<file path="config.mk">
export PLATFORM = asap7
export DESIGN_NAME = next_pc_gen
export DESIGN_NICKNAME = d
export VERILOG_FILES = /design/src/rtl/next_pc_gen_pkg.sv /design/src/rtl/pc_redirect_latch.sv /design/src/rtl/next_pc_gen.sv
export SDC_FILE = /design/constraint.sdc
export NUM_CORES = 1
export LEC_CHECK = 0
export ABC_AREA = 1
export BUFFER_PORTS_ARGS = -buffer_cell BUFx2_ASAP7_75t_R
export CAP_MARGIN = 0
export CORE_UTILIZATION = 44
export CORNER = WC
export CTS_CLUSTER_DIAMETER = 15
export DETAILED_ROUTE_END_ITERATION = 6
export GPL_TIMING_DRIVEN = 0
export PLACE_DENSITY = 0.71
export SYNTH_ARGS = -nofsm -noshare
export SYNTH_HDL_FRONTEND = slang
export SYNTH_SLANG_ARGS = --single-unit
</file>
<file path="constraint.sdc">
# times in ps, capacitances in fF
create_clock -name clk -period 410 [get_ports clk]
set_input_delay 20.5 -clock clk [delete_from_list [all_inputs] [get_ports clk]]
set_output_delay 20.5 -clock clk [all_outputs]
set_load 2 [all_outputs]
</file>
<file path="src/rtl/next_pc_gen_pkg.sv">
// rtl/next_pc_gen_pkg.sv - shared PC source encoding and reset constant
package next_pc_gen_pkg;

   typedef enum logic [1:0] {
      PC_SRC_SEQ   = 2'b00,
      PC_SRC_PRED  = 2'b01,
      PC_SRC_FLUSH = 2'b10,
      PC_SRC_PEND  = 2'b11
   } pc_src_e;

   localparam logic [31:0] DEFAULT_RESET_VEC = 32'h0000_0000;

   function automatic logic is_misaligned(input logic [1:0] low_bits);
      return low_bits != 2'b00;
   endfunction

endpackage

</file>
<file path="src/rtl/pc_redirect_latch.sv">
// rtl/pc_redirect_latch.sv - holds a flush target that arrived while the PC could not advance
module pc_redirect_latch
   import next_pc_gen_pkg::*;
#(
   parameter int XLEN = 32
) (
   input  logic            clk,
   input  logic            rst_n,
   input  logic            capture,
   input  logic            drain,
   input  logic [XLEN-1:0] target_in,
   output logic            pending,
   output logic [XLEN-1:0] target
);

   // A later capture simply overwrites the target, so the newest flush wins.
   always_ff @(posedge clk or negedge rst_n) begin
      if (!rst_n) begin
         pending <= 1'b0;
         target  <= '0;
      end else if (capture) begin
         pending <= 1'b1;
         target  <= target_in;
      end else if (drain) begin
         pending <= 1'b0;
      end
   end

endmodule

</file>
<file path="src/rtl/next_pc_gen.sv">
// rtl/next_pc_gen.sv - fetch PC register with flush, pending redirect and BTB prediction
module next_pc_gen
   import next_pc_gen_pkg::*;
#(
   parameter int              XLEN      = 32,
   parameter logic [XLEN-1:0] RESET_VEC = XLEN'(DEFAULT_RESET_VEC),
   parameter int              PC_INC    = 4
) (
   input  logic            clk,
   input  logic            rst_n,
   input  logic            stall_i,
   input  logic            flush_valid_i,
   input  logic [XLEN-1:0] flush_target_i,
   input  logic            pred_hit_i,
   input  logic [XLEN-1:0] pred_target_i,
   output logic [XLEN-1:0] pc_o,
   output logic [XLEN-1:0] pc_plus_o,
   output logic            pc_valid_o,
   output pc_src_e         pc_src_o,
   output logic            redirect_pending_o,
   output logic            misalign_o
);

   logic            advance;
   logic [XLEN-1:0] pend_target;
   logic [XLEN-1:0] next_pc;
   pc_src_e         next_src;

   // The first edge after reset only raises pc_valid_o, so it behaves like a stall.
   assign advance   = pc_valid_o & ~stall_i;
   assign pc_plus_o = pc_o + XLEN'(PC_INC);

   pc_redirect_latch #(
      .XLEN (XLEN)
   ) u_redirect_latch (
      .clk       (clk),
      .rst_n     (rst_n),
      .capture   (flush_valid_i & ~advance),
      .drain     (advance),
      .target_in (flush_target_i),
      .pending   (redirect_pending_o),
      .target    (pend_target)
   );

   always_comb begin
      next_pc  = pc_plus_o;
      next_src = PC_SRC_SEQ;
      if (flush_valid_i) begin
         next_pc  = flush_target_i;
         next_src = PC_SRC_FLUSH;
      end else if (redirect_pending_o) begin
         next_pc  = pend_target;
         next_src = PC_SRC_PEND;
      end else if (pred_hit_i) begin
         next_pc  = pred_target_i;
         next_src = PC_SRC_PRED;
      end
   end

   always_ff @(posedge clk or negedge rst_n) begin
      if (!rst_n) begin
         pc_o       <= RESET_VEC;
         pc_valid_o <= 1'b0;
         pc_src_o   <= PC_SRC_SEQ;
         misalign_o <= 1'b0;
      end else begin
         pc_valid_o <= 1'b1;
         misalign_o <= 1'b0;
         if (advance) begin
            pc_o       <= next_pc;
            pc_src_o   <= next_src;
            misalign_o <= (next_src != PC_SRC_SEQ) && is_misaligned(next_pc[1:0]);
         end
      end
   end

endmodule

</file>
==> results of run 1 <==
timing repair:
| item | CTS | global route |
|---|---|---|
| cloned | 0 | 0 |
| setup buffers | 52 | 21 |
| pin swaps | 40 | 42 |
| gates resized for setup | 75 | 43 |
| hold endpoints to repair | 135 | 1 |
| endpoints found under the setup margin | 83 | 71 |
| hold buffers | 67 | 1 |
kinds of logic (layout without fill, tap and decap cells):
group | after synthesis | after routing | synth area share [%]
other cells | 1 | 70 | 0.0575
buf+inv | 131 | 421 | 9.58
simple gates | 191 | 191 | 23.4
xor+xnor | 14 | 14 | 2.95
compound gates | 217 | 217 | 29.7
flops | 69 | 69 | 34.4
stage by stage:
step                util, %  hold slack [ps]  instances
floorplan                 -            -7.75        692
global route           63.8            0.630       1078
detailed placement     54.5             36.1        926
global placement       54.1             62.4        924
CTS                    62.3            0.250       1061
finish                 63.8             6.02       1078
flip-flops by register name, indices dropped and copies added (netlist names):
| name | count |
|---|---|
| misalign_o | 1 |
| u_redirect_latch.target | 32 |
| pc_src_o | 2 |
| u_redirect_latch.pending | 1 |
| pc_valid_o | 1 |
| pc_o | 32 |
power breakdown:
part	leakage [nW]	total (W)	internal [W]	switching, W
clock	34.4	0.000123	0.0000659	0.0000572
sequential	165	0.000172	0.000154	0.0000178
combinational	951	0.000261	0.000128	0.000132
total	1150	0.000557	0.000348	0.000207
layer usage:
layer,wire (um),GRT usage (%),vias to the layer above
M1,-,-,2625
M2,776,26.4,3728
M3,1060,23.6,511
M4,274,3.38,74
M5,65,2.96,0
M6,0,0,0
M7,0,0,-
area by class of cell:
cell class / count / area (um^2) / area share [%]
plain buffers: 38 / 3.43 / 3.16
clock buffers: 14 / 1.82 / 1.68
clock inverters: 2 / 0.146 / 0.134
inverters: 93 / 4.20 / 3.87
multi-input cells: 422 / 44.0 / 40.6
flip-flops and latches: 69 / 26.2 / 24.1
well taps: 96 / 2.80 / 2.58
tie cells: 70 / 3.06 / 2.82
repair buffers: 274 / 22.9 / 21.1
critical path, cell delays in order (launching register included):
cell                     delay, ps
DFFASRHQNx1_ASAP7_75t_R        110
NOR2x1_ASAP7_75t_R              45
NAND2x1_ASAP7_75t_R             39
NOR2x1_ASAP7_75t_R              36
NAND2x1_ASAP7_75t_R             30
NOR2x1_ASAP7_75t_R              31
BUFx3_ASAP7_75t_R               38
NOR2x1_ASAP7_75t_R              16
BUFx3_ASAP7_75t_R               30
final timing paths:
check,start,to,slack [ps],cells past startpoint
setup / recovery,pc_o[21],pc_plus_o[26],-81,8
hold / removal,pred_target_i[2],pc_o[2],6,5
setup reg to reg,pc_o[2],pc_o[18],-51,10
hold reg to reg,pc_o[1],pc_o[1],83,1
max in group asynchronous,rst_n,u_redirect_latch.target[3],325,5
min in group asynchronous,rst_n,pc_o[19],17,5
layout by cell type (no fill, tap or decap), types with 32 or more instances in the layout:
cell	Yosys	layout
AO21x1_ASAP7_75t_R	75	75
BUFx2_ASAP7_75t_R	30	229
BUFx3_ASAP7_75t_R	2	48
BUFx6f_ASAP7_75t_R	5	32
DFFASRHQNx1_ASAP7_75t_R	69	69
INVx1_ASAP7_75t_R	91	85
NAND2x1_ASAP7_75t_R	68	64
NOR2x1_ASAP7_75t_R	95	85
OA21x2_ASAP7_75t_R	56	56
OAI21x1_ASAP7_75t_R	51	51
TIEHIx1_ASAP7_75t_R	1	70
==> results.txt, run 1 <==
----------------------------------------------------
[STA]
  Number of endpoints with negative hold slack in the final report ... 0
  Setup repair after global routing missed its margin ... true
  Number of max-slew violations in the final report ... 0
  Final Cycle Share ... 120%
  Relative max-transition margin ... 62.8%
  Min Tclk post-route ... 491 ps
  Final critical-path setup slack ... -80.8 ps
  Top achievable clock speed ... 2040 MHz
  Post-Route Setup TNS ... -2244 ps
  Final setup violation count ... 50
  Worst-Margin Slew ... 119 ps
  Skew final ... 6.29 ps

[Clock network]
  Clock Tree Root ... BUFx4_ASAP7_75t_R
  Number of buffers created by CTS ... 9
  Count of clock tree sinks ... 69
  Reg clk slew, reported paths ... 36 ps
  Bufs on Longest Clock Path ... 2
  CTS tree ... done
  Later-pin clock latency in the skew report ... 94 ps
  H-tree depth ... 3

[Floorplan]
  Die area ... 230 um^2
  Top-level port count ... 138
  X dimension of the die ... 15.2 um
  Standard-cell rows ... 48
  Y dimension of the die ... 15.2 um
  Area of the core region ... 170 um^2
  Effective utilization at floorplan ... 44.8%

[Global routing]
  Total overflow reported by the global router ... 0
  Vias in the first global route ... 6510
  Largest net degree at the start of global routing ... 29
  GRT Util Overall ... 11.6%
  First-pass GRT wire length ... 3.32 mm

[Routing]
  Routed wire length ... 2.18 mm
  Via count ... 6938
  Pre-antenna DRT Iters ... 4
  Post-detailed-route count of antenna-violating nets ... 0
  DRC marker count from the first detailed-route iteration ... 117
  Remaining DRCs ... 0
  Wire length per cell after detailed routing ... 2.02 um
  Vias per cell ... 6.44

[Setup path]
  Worst Setup End Kind ... output port
  Largest fanout of any net on the critical path ... 3
  CP required ... 390 ps
  Crit path launch type ... flop
  Critical path data arrival time ... 470 ps
  Path type of the worst setup path ... flop to output port

[Synth]
  Post-synth ARST share ... 100%
  Synthesized area ... 76.1 um^2
  Number of instances in the synthesized netlist ... 623
  Top cells by count, synth ... NOR2x1_ASAP7_75t_R, INVx1_ASAP7_75t_R, AO21x1_ASAP7_75t_R
  Post-Synthesis Mean Instance Area ... 0.122 um^2
  Proportion of synthesized chip area in sequential cells ... 34.4%
  Most common cell in the synthesized netlist ... NOR2x1_ASAP7_75t_R
  Dominant register cell in the synthesized netlist ... DFFASRHQNx1_ASAP7_75t_R
  Ranking of synthesized cells by area ... DFFASRHQNx1_ASAP7_75t_R, NOR2x1_ASAP7_75t_R, AO21x1_ASAP7_75t_R
  Cell type with the largest total area after synthesis ... DFFASRHQNx1_ASAP7_75t_R
  Top-area cell type share of the netlist area ... 34.4%
  Netlist cell types ... 31
  Number of warning messages in the yosys log ... 1
  Number of synthesized register bits ... 69

[Hold path]
  HP Class ... input pin to flop

[Power]
  Power per standard cell area ... 5130 nW/um^2
  Power Total ... 0.000557 W
  Static power due to leakage ... 1150 nW
  Highest ir drop seen on vdd ... 1.69 mV

[Status]
  Failing checks ... negative setup slack
  Result of the run ... finished, violations left

[Finish]
  Ratio of cells with drive above 1 in the final layout ... 45.3%
  Signed area change from the synthesized netlist to the final layout ... 42.5%
  Total Nets Final ... 1046
  Filler Cell Count ... 992
  Diodes inserted ... 0
  Final instance area ... 109 um^2

[Place]
  Quantity of I/O buffers inserted on ports ... 136
  HPWL after detailed placement ... 1.60 mm
  Post-Place Setup Slack ... -49.1 ps
  Placed cell area ... 92.7 um^2
  Final RePlAce weighted congestion ... 0.578

[Job]
  Number of maximum-capacitance constraint violations ... 0

----------------------------------------------------
Power figures use the tool's default switching activity.
==> run 2: changes to the inputs <==
CORE_ASPECT_RATIO = 1.25   (was not set)
==> run 2 against run 1 <==
Net effect: the flow still finishes with violations (negative setup slack); final cell count up 0.74%; clock power about the same; die area increased by 0.14%; wire length is 0.50% lower; register-to-register slack got worse by 19 ps; maximum frequency grew 1.2%; global-route usage about the same; critical path type unchanged; critical endpoint is now pc_plus_o[18].
==> results.txt, run 2 (synthesized netlist as in run 1, its figures left out) <==
----------------------------------------------------
[Status]
  Result of the run ... finished, violations left
  Failing checks ... negative setup slack

[Global routing]
  Vias in the first global route ... 6620 (+1.7%)
  GRT Util Overall ... 11.6% (about the same)
  Largest net degree at the start of global routing ... 28 (-3.4%)
  First-pass GRT wire length ... 3.35 mm (+1.1%)
  Total overflow reported by the global router ... 0 (unchanged)

[Finish]
  Most frequent cells in the layout ... BUFx2_ASAP7_75t_R, INVx1_ASAP7_75t_R, NOR2x1_ASAP7_75t_R
  Ratio of cells with drive above 1 in the final layout ... 46.0% (+0.70 points)
  Largest registers in the final layout ... pc_o: 32 flops, u_redirect_latch.target: 32 flops, pc_src_o: 2 flops
  Total Nets Final ... 1042 (-0.38%)
  Signed area change from the synthesized netlist to the final layout ... 42.8%
  Final instance area ... 109 um^2 (+0.18%)
  Commonest non-fill, non-tap cell in the layout ... BUFx2_ASAP7_75t_R
  Cell Count, Final, Fillers Out ... 1086 (+0.74%)
  Share of the core filled with cells in the final layout ... 63.6% (-0.18 points)
  Filler Cell Count ... 1015 (+2.3%)
  Diodes inserted ... 0 (unchanged)

[Routing]
  Remaining DRCs ... 0 (unchanged)
  Post-detailed-route count of antenna-violating nets ... 0 (unchanged)
  DRC marker count from the first detailed-route iteration ... 88 (-25%)
  Pre-antenna DRT Iters ... 3 (-1)
  Via count ... 6774 (-2.4%)
  Routed wire length ... 2.17 mm (-0.50%)
  Routed M4 length ... 212 um (-23%)
  Wire length per cell after detailed routing ... 2.00 um (-1.2%)
  Vias per cell ... 6.24 (-3.1%)
  DR WL M3 ... 1.15 mm (+8.4%)
  Total routed wire length on the M2 layer ... 727 um (-6.3%)

[Setup path]
  Number of cell instances on the worst register-to-register path ... 11 (+1)
  Largest fanout of any net on the critical path ... 4 (+1)
  Worst Setup End Kind ... output port
  Endpoint of the lowest-slack register-to-register path ... pc_o[18]
  Internal reg-to-reg setup slack ... -69 ps (-19 ps)
  Critical path data arrival time ... 464 ps (-6 ps)
  CP required ... 390 ps (about the same)
  Timing startpoint of the critical path ... pc_o[9]
  Timing endpoint of the critical path ... pc_plus_o[18]
  Path type of the worst setup path ... flop to output port
  RR Startpoint ... pc_o[9]
  Crit path launch type ... flop

[Power]
  Internal Pwr Total ... 0.000340 W (-2.4%)
  Power share of the combinational group ... 46.8% (about the same)
  Static power due to leakage ... 1140 nW (-0.74%)
  Net switching component of the power ... 0.000209 W (+0.66%)
  Share of total power in sequential cells ... 31.3% (+0.4 points)
  Highest ir drop seen on vdd ... 1.56 mV (-7.6%)
  Clock network fraction of design power ... 21.8% (-0.3 points)
  Switching power share of the total ... 38.0% (+0.72 points)
  Power per standard cell area ... 5060 nW/um^2 (-1.4%)

[Clock network]
  Clock Tree Root ... BUFx4_ASAP7_75t_R
  Reg clk slew, reported paths ... 35 ps (about the same)
  Later-pin clock latency in the skew report ... 94 ps (about the same)
  Number of buffers created by CTS ... 9 (unchanged)
  Bufs on Longest Clock Path ... 2 (unchanged)
  H-tree depth ... 3 (unchanged)
  Count of clock tree sinks ... 69 (unchanged)
  CTS tree ... done

[STA]
  Skew final ... 6.90 ps (+0.603 ps)
  Top achievable clock speed ... 2060 MHz (+1.2%)
  Setup repair after global routing missed its margin ... true
  Post-Route Setup TNS ... -2068 ps (+176 ps)
  Min Tclk post-route ... 485 ps (-5.88 ps)
  Worst-Margin Slew ... 153 ps (+34.0 ps)
  Number of endpoints with negative hold slack in the final report ... 0 (unchanged)
  Number of max-slew violations in the final report ... 0 (unchanged)
  Final Cycle Share ... 118% (-1.4 points)
  Final setup violation count ... 44 (-12%)
  Final critical-path setup slack ... -74.9 ps (+5.88 ps)
  Relative max-transition margin ... 52.1% (-11 points)

[Hold path]
  HP Class ... input pin to flop

[Place]
  Quantity of I/O buffers inserted on ports ... 136 (unchanged)
  Final RePlAce weighted congestion ... 0.562 (-2.8%)
  Dpl cells ... 938 (+1.3%)
  Post-Place Setup Slack ... -50.0 ps (-0.872 ps)
  HPWL after detailed placement ... 1.63 mm (+1.4%)
  Placed cell area ... 93.0 um^2 (+0.38%)

[Floorplan]
  Effective utilization at floorplan ... 44.6% (-0.21 points)
  X dimension of the die ... 13.8 um (-9.2%)
  Y dimension of the die ... 16.7 um (+10%)
  Area of the core region ... 171 um^2 (+0.46%)
  Standard-cell rows ... 54 (+13%)
  Die area ... 230 um^2 (+0.14%)
  Top-level port count ... 138 (unchanged)

[Job]
  Number of maximum-capacitance constraint violations ... 0 (unchanged)

----------------------------------------------------
-- run 2: changes by cell type in the layout (fill, tap and decap cells not counted), moves of 2 or more --
cell                 previous run  this run
NAND2x2_ASAP7_75t_R             9        14
NAND2x1_ASAP7_75t_R            64        59
INVx3_ASAP7_75t_R               3         1
BUFx3_ASAP7_75t_R              48        35
INVx2_ASAP7_75t_R               7         9
BUFx6f_ASAP7_75t_R             32        29
NOR2x2_ASAP7_75t_R             13        16
NOR2x1_ASAP7_75t_R             85        82
BUFx2_ASAP7_75t_R             229       242
-- run 2: worst min path at each step --
stage,startpoint,to,depth (start not counted)
floorplan,rst_n,misalign_o,0
global placement,flush_target_i[2],pc_o[2],3
detailed placement,rst_n,pc_o[0],1
CTS,flush_target_i[3],u_redirect_latch.target[3],4
global route,flush_target_i[3],u_redirect_latch.target[3],4
finish,flush_target_i[3],u_redirect_latch.target[3],4
-- run 2: stage by stage --
stage	total power [W]	hold slack (ps)
global placement	0.000388	62.2
finish	0.000550	4.10
detailed placement	0.000390	39.4
CTS	0.000539	0.305
floorplan	0.000326	-7.75
global route	0.000568	0.271
-- run 2: power by group through the flow --
stage               sequential (W)  clock (W)  combinational [W]
global route              0.000174   0.000125           0.000270
finish                    0.000172   0.000120           0.000258
CTS                       0.000172   0.000120           0.000247
detailed placement        0.000178          0           0.000212
global placement          0.000178          0           0.000211
floorplan                 0.000175          0           0.000152
-- run 2: what timing repair did --
| item | 4_1_cts | 5_1_grt |
|---|---|---|
| endpoints found under the setup margin | 81 | 63 |
| hold buffers | 67 | 0 |
| setup buffers | 49 | 18 |
| gates resized for setup | 67 | 41 |
| endpoints found under the hold margin | 97 | 0 |
| pin swaps | 36 | 39 |
-- run 2: routing by layer --
metal,global-route usage (%),share of wire [%],vias up
M5,3.22,3.6,0
M4,3.29,9.8,96
M6,0,0,0
M1,-,-,2618
M7,0,0,-
M2,23.6,34,3639
M3,25.9,53,421
-- run 2: layout make-up --
type                    instances  area [um^2]  area share, %
tie cells                      70         3.06           2.82
plain buffers                  37         3.34           3.07
clock inverters                 2        0.160          0.148
well taps                     108         3.15           2.90
repair buffers                271         22.3           20.5
multi-input cells             422         44.6           41.1
inverters                      93         4.20           3.86
clock buffers                  14         1.72           1.58
flip-flops and latches         69         26.2           24.1
-- run 2: worst max-delay path, stage by stage, from the launching register on --
cell and delay (ps):
DFFASRHQNx1_ASAP7_75t_R 117, NOR2x1_ASAP7_75t_R 40, NAND2x2_ASAP7_75t_R 38, NOR2x2_ASAP7_75t_R 35, NAND2x2_ASAP7_75t_R 32, BUFx3_ASAP7_75t_R 32
XOR2x2_ASAP7_75t_R 45, BUFx6f_ASAP7_75t_R 30
==> run 3: changes to the inputs <==
CORE_UTILIZATION = 50   (was 44)
PLACE_DENSITY = 0.81   (was 0.71)
==> run 3 against run 2 <==
Net effect: the run still ends with negative setup slack unresolved; combinational power grew 2%; final cell count is essentially flat; register-to-register slack gained 26 ps; setup slack lost 5.6 ps.
==> results.txt, run 3 (synthesized netlist as in run 1, its figures left out) <==
----------------------------------------------------
[Status]
  Result of the run ... finished, violations left
  Failing checks ... negative setup slack

[Setup path]
  Buffers & Inverters on Critical Path ... 4 (+2)
  Path type of the worst setup path ... flop to output port
  Endpoint of the lowest-slack register-to-register path ... pc_o[18]
  Largest fanout of any net on the critical path ... 5 (+1)
  Critical Path Slowest Stage Cell ... DFFASRHQNx1_ASAP7_75t_R
  Crit path launch type ... flop
  RR Startpoint ... pc_o[10]
  Worst Setup End Kind ... output port
  Worst-path cell chain ... BUFx3 -> INVx3 -> NAND2x2 -> NOR2x2 -> NAND2x2 -> BUFx6f -> XOR2x2 -> BUFx6f
  Number of cell instances on the worst register-to-register path ... 10 (-1)
  CP required ... 390 ps (about the same)
  Internal reg-to-reg setup slack ... -44 ps (+26 ps)
  Top Family by Delay on Critical Path ... buffers and inverters
  Slowest Stage Delay on Critical Path ... 115 ps (-2 ps)
  Critical path data arrival time ... 470 ps (+6 ps)

[Clock network]
  Number of buffers created by CTS ... 9 (unchanged)
  Bufs on Longest Clock Path ... 2 (unchanged)
  Reg clk slew, reported paths ... 34 ps (about the same)
  Later-pin clock latency in the skew report ... 93 ps (about the same)
  Count of clock tree sinks ... 69 (unchanged)
  Clock Tree Root ... BUFx4_ASAP7_75t_R
  H-tree depth ... 3 (unchanged)
  CTS tree ... done

[Finish]
  Most frequent cells in the layout ... BUFx2_ASAP7_75t_R, INVx1_ASAP7_75t_R, NOR2x1_ASAP7_75t_R
  Combined flip-flop and latch cell area ... 26.2 um^2 (unchanged)
  Final instance area ... 109 um^2 (-0.15%)
  Largest registers in the final layout ... pc_o: 32 flops, u_redirect_latch.target: 32 flops, pc_src_o: 2 flops
  Filler Cell Count ... 695 (-32%)
  Signed area change from the synthesized netlist to the final layout ... 42.6%
  Commonest non-fill, non-tap cell in the layout ... BUFx2_ASAP7_75t_R
  Ratio of cells with drive above 1 in the final layout ... 45.9% (-0.12 points)
  Diodes inserted ... 0 (unchanged)
  Total Nets Final ... 1051 (+0.86%)
  Area used by multi-input combinational logic ... 44.0 um^2 (-1.4%)

[Global routing]
  First-pass GRT wire length ... 3.47 mm (+3.4%)
  Largest net degree at the start of global routing ... 29 (+3.6%)
  GRT Util Overall ... 13.4% (+1.8 points)
  Total overflow reported by the global router ... 0 (unchanged)
  Vias in the first global route ... 7119 (+7.5%)

[Power]
  Power per standard cell area ... 5090 nW/um^2 (+0.65%)
  Highest ir drop seen on vdd ... 2.26 mV (+44%)
  Static power due to leakage ... 1130 nW (-1.0%)
  Power Total ... 0.000553 W (+0.50%)

[Hold path]
  Worst Hold End ... pc_o[6]
  Cell count of the worst hold path ... 4 (unchanged)
  HP Class ... input pin to flop
  Worst hold path startpoint ... pred_hit_i

[STA]
  Skew final ... 6.80 ps (-0.100 ps)
  Setup repair after global routing missed its margin ... true
  Top achievable clock speed ... 2040 MHz (-1.1%)
  Final critical-path setup slack ... -80.5 ps (-5.58 ps)
  Final Cycle Share ... 120% (+1.4 points)
  Number of endpoints with negative hold slack in the final report ... 0 (unchanged)
  Min Tclk post-route ... 490 ps (+5.58 ps)
  Relative max-transition margin ... 66.8% (+15 points)
  Final setup violation count ... 49 (+11%)
  Worst-Margin Slew ... 106 ps (-46.8 ps)
  Number of max-slew violations in the final report ... 0 (unchanged)

[Floorplan]
  Y dimension of the die ... 15.8 um (-5.4%)
  Effective utilization at floorplan ... 51.4% (+6.9 points)
  Area of the core region ... 148 um^2 (-13%)
  X dimension of the die ... 13.0 um (-5.3%)
  Standard-cell rows ... 50 (-7.4%)
  Top-level port count ... 138 (unchanged)
  Die area ... 206 um^2 (-10%)

[Routing]
  DRC marker count from the first detailed-route iteration ... 143 (+63%)
  Wire length per cell after detailed routing ... 2.05 um (+2.8%)
  Post-detailed-route count of antenna-violating nets ... 0 (unchanged)
  Via count ... 7083 (+4.6%)
  Routed wire length ... 2.23 mm (+2.9%)
  Remaining DRCs ... 0 (unchanged)
  Pre-antenna DRT Iters ... 4 (+1)
  Vias per cell ... 6.52 (+4.5%)

[Place]
  Final RePlAce weighted congestion ... 0.596 (+6.2%)
  Quantity of I/O buffers inserted on ports ... 136 (unchanged)
  HPWL after detailed placement ... 1.64 mm (+0.60%)
  Placed cell area ... 93.0 um^2 (about the same)

[Job]
  Number of maximum-capacitance constraint violations ... 0 (unchanged)

----------------------------------------------------
run 3: tightest hold or removal path, stage by stage:
cell and delay (ps):
BUFx6f_ASAP7_75t_R 27, OA21x2_ASAP7_75t_R 39, AOI211x1_ASAP7_75t_R 19, OAI22x1_ASAP7_75t_R 15
run 3: how the worst max path moves through the flow:
stage | startpoint | to | slack, ps | cells past startpoint
after floorplan | pc_o[2] | pc_o[25] | -20 | 9
after global placement | pc_o[2] | pc_o[25] | -42 | 9
after detailed placement | pc_o[2] | pc_o[25] | -53 | 9
after CTS | pc_o[21] | pc_plus_o[26] | -83 | 8
after global routing | pc_o[5] | pc_plus_o[17] | -95 | 8
final | pc_o[4] | pc_plus_o[17] | -80 | 8
run 3: layout make-up:
| type | instances | area share (%) |
|---|---|---|
| multi-input cells | 422 | 40.6 |
| flip-flops and latches | 69 | 24.1 |
| repair buffers | 279 | 21.2 |
| inverters | 93 | 3.87 |
| plain buffers | 38 | 3.14 |
| tie cells | 70 | 2.82 |
| well taps | 100 | 2.69 |
| clock buffers | 14 | 1.52 |
| clock inverters | 2 | 0.148 |
run 3: metal layers:
metal	vias to the layer above	track usage [%]	part of all wire, %	wire [um]
M2	3735	26.9	29	653
M1	2636	-	-	-
M7	-	0	0	0
M4	101	4.11	14	303
M6	0	0	0	0
M5	0	3.68	4.3	97
M3	611	30.0	53	1180
run 3: repair_timing:
action / 4_1_cts / 5_1_grt
gates resized for setup: 75 / 23
setup endpoints to repair: 58 / 53
hold endpoints to repair: 111 / 1
setup buffers: 57 / 21
hold buffers: 66 / 1
pin swaps: 47 / 45
run 3: stage by stage:
step	TNS, ps	std cells	hold slack [ps]	utilization, %	setup WS, ps
floorplan	-140	692	-7.75	-	-20.3
global route	-3008	1087	0.495	73.3	-95.4
CTS	-2113	1070	0.583	72.0	-82.9
finish	-2251	1087	3.92	73.3	-80.5
detailed placement	-700	931	12.7	62.9	-52.7
global placement	-469	928	62.1	62.2	-42.3
run 3: where the power goes:
part | switching (W) | internal (W)
registers | 0.0000178 | 0.000154
clock network | 0.0000584 | 0.0000586
logic | 0.000135 | 0.000127
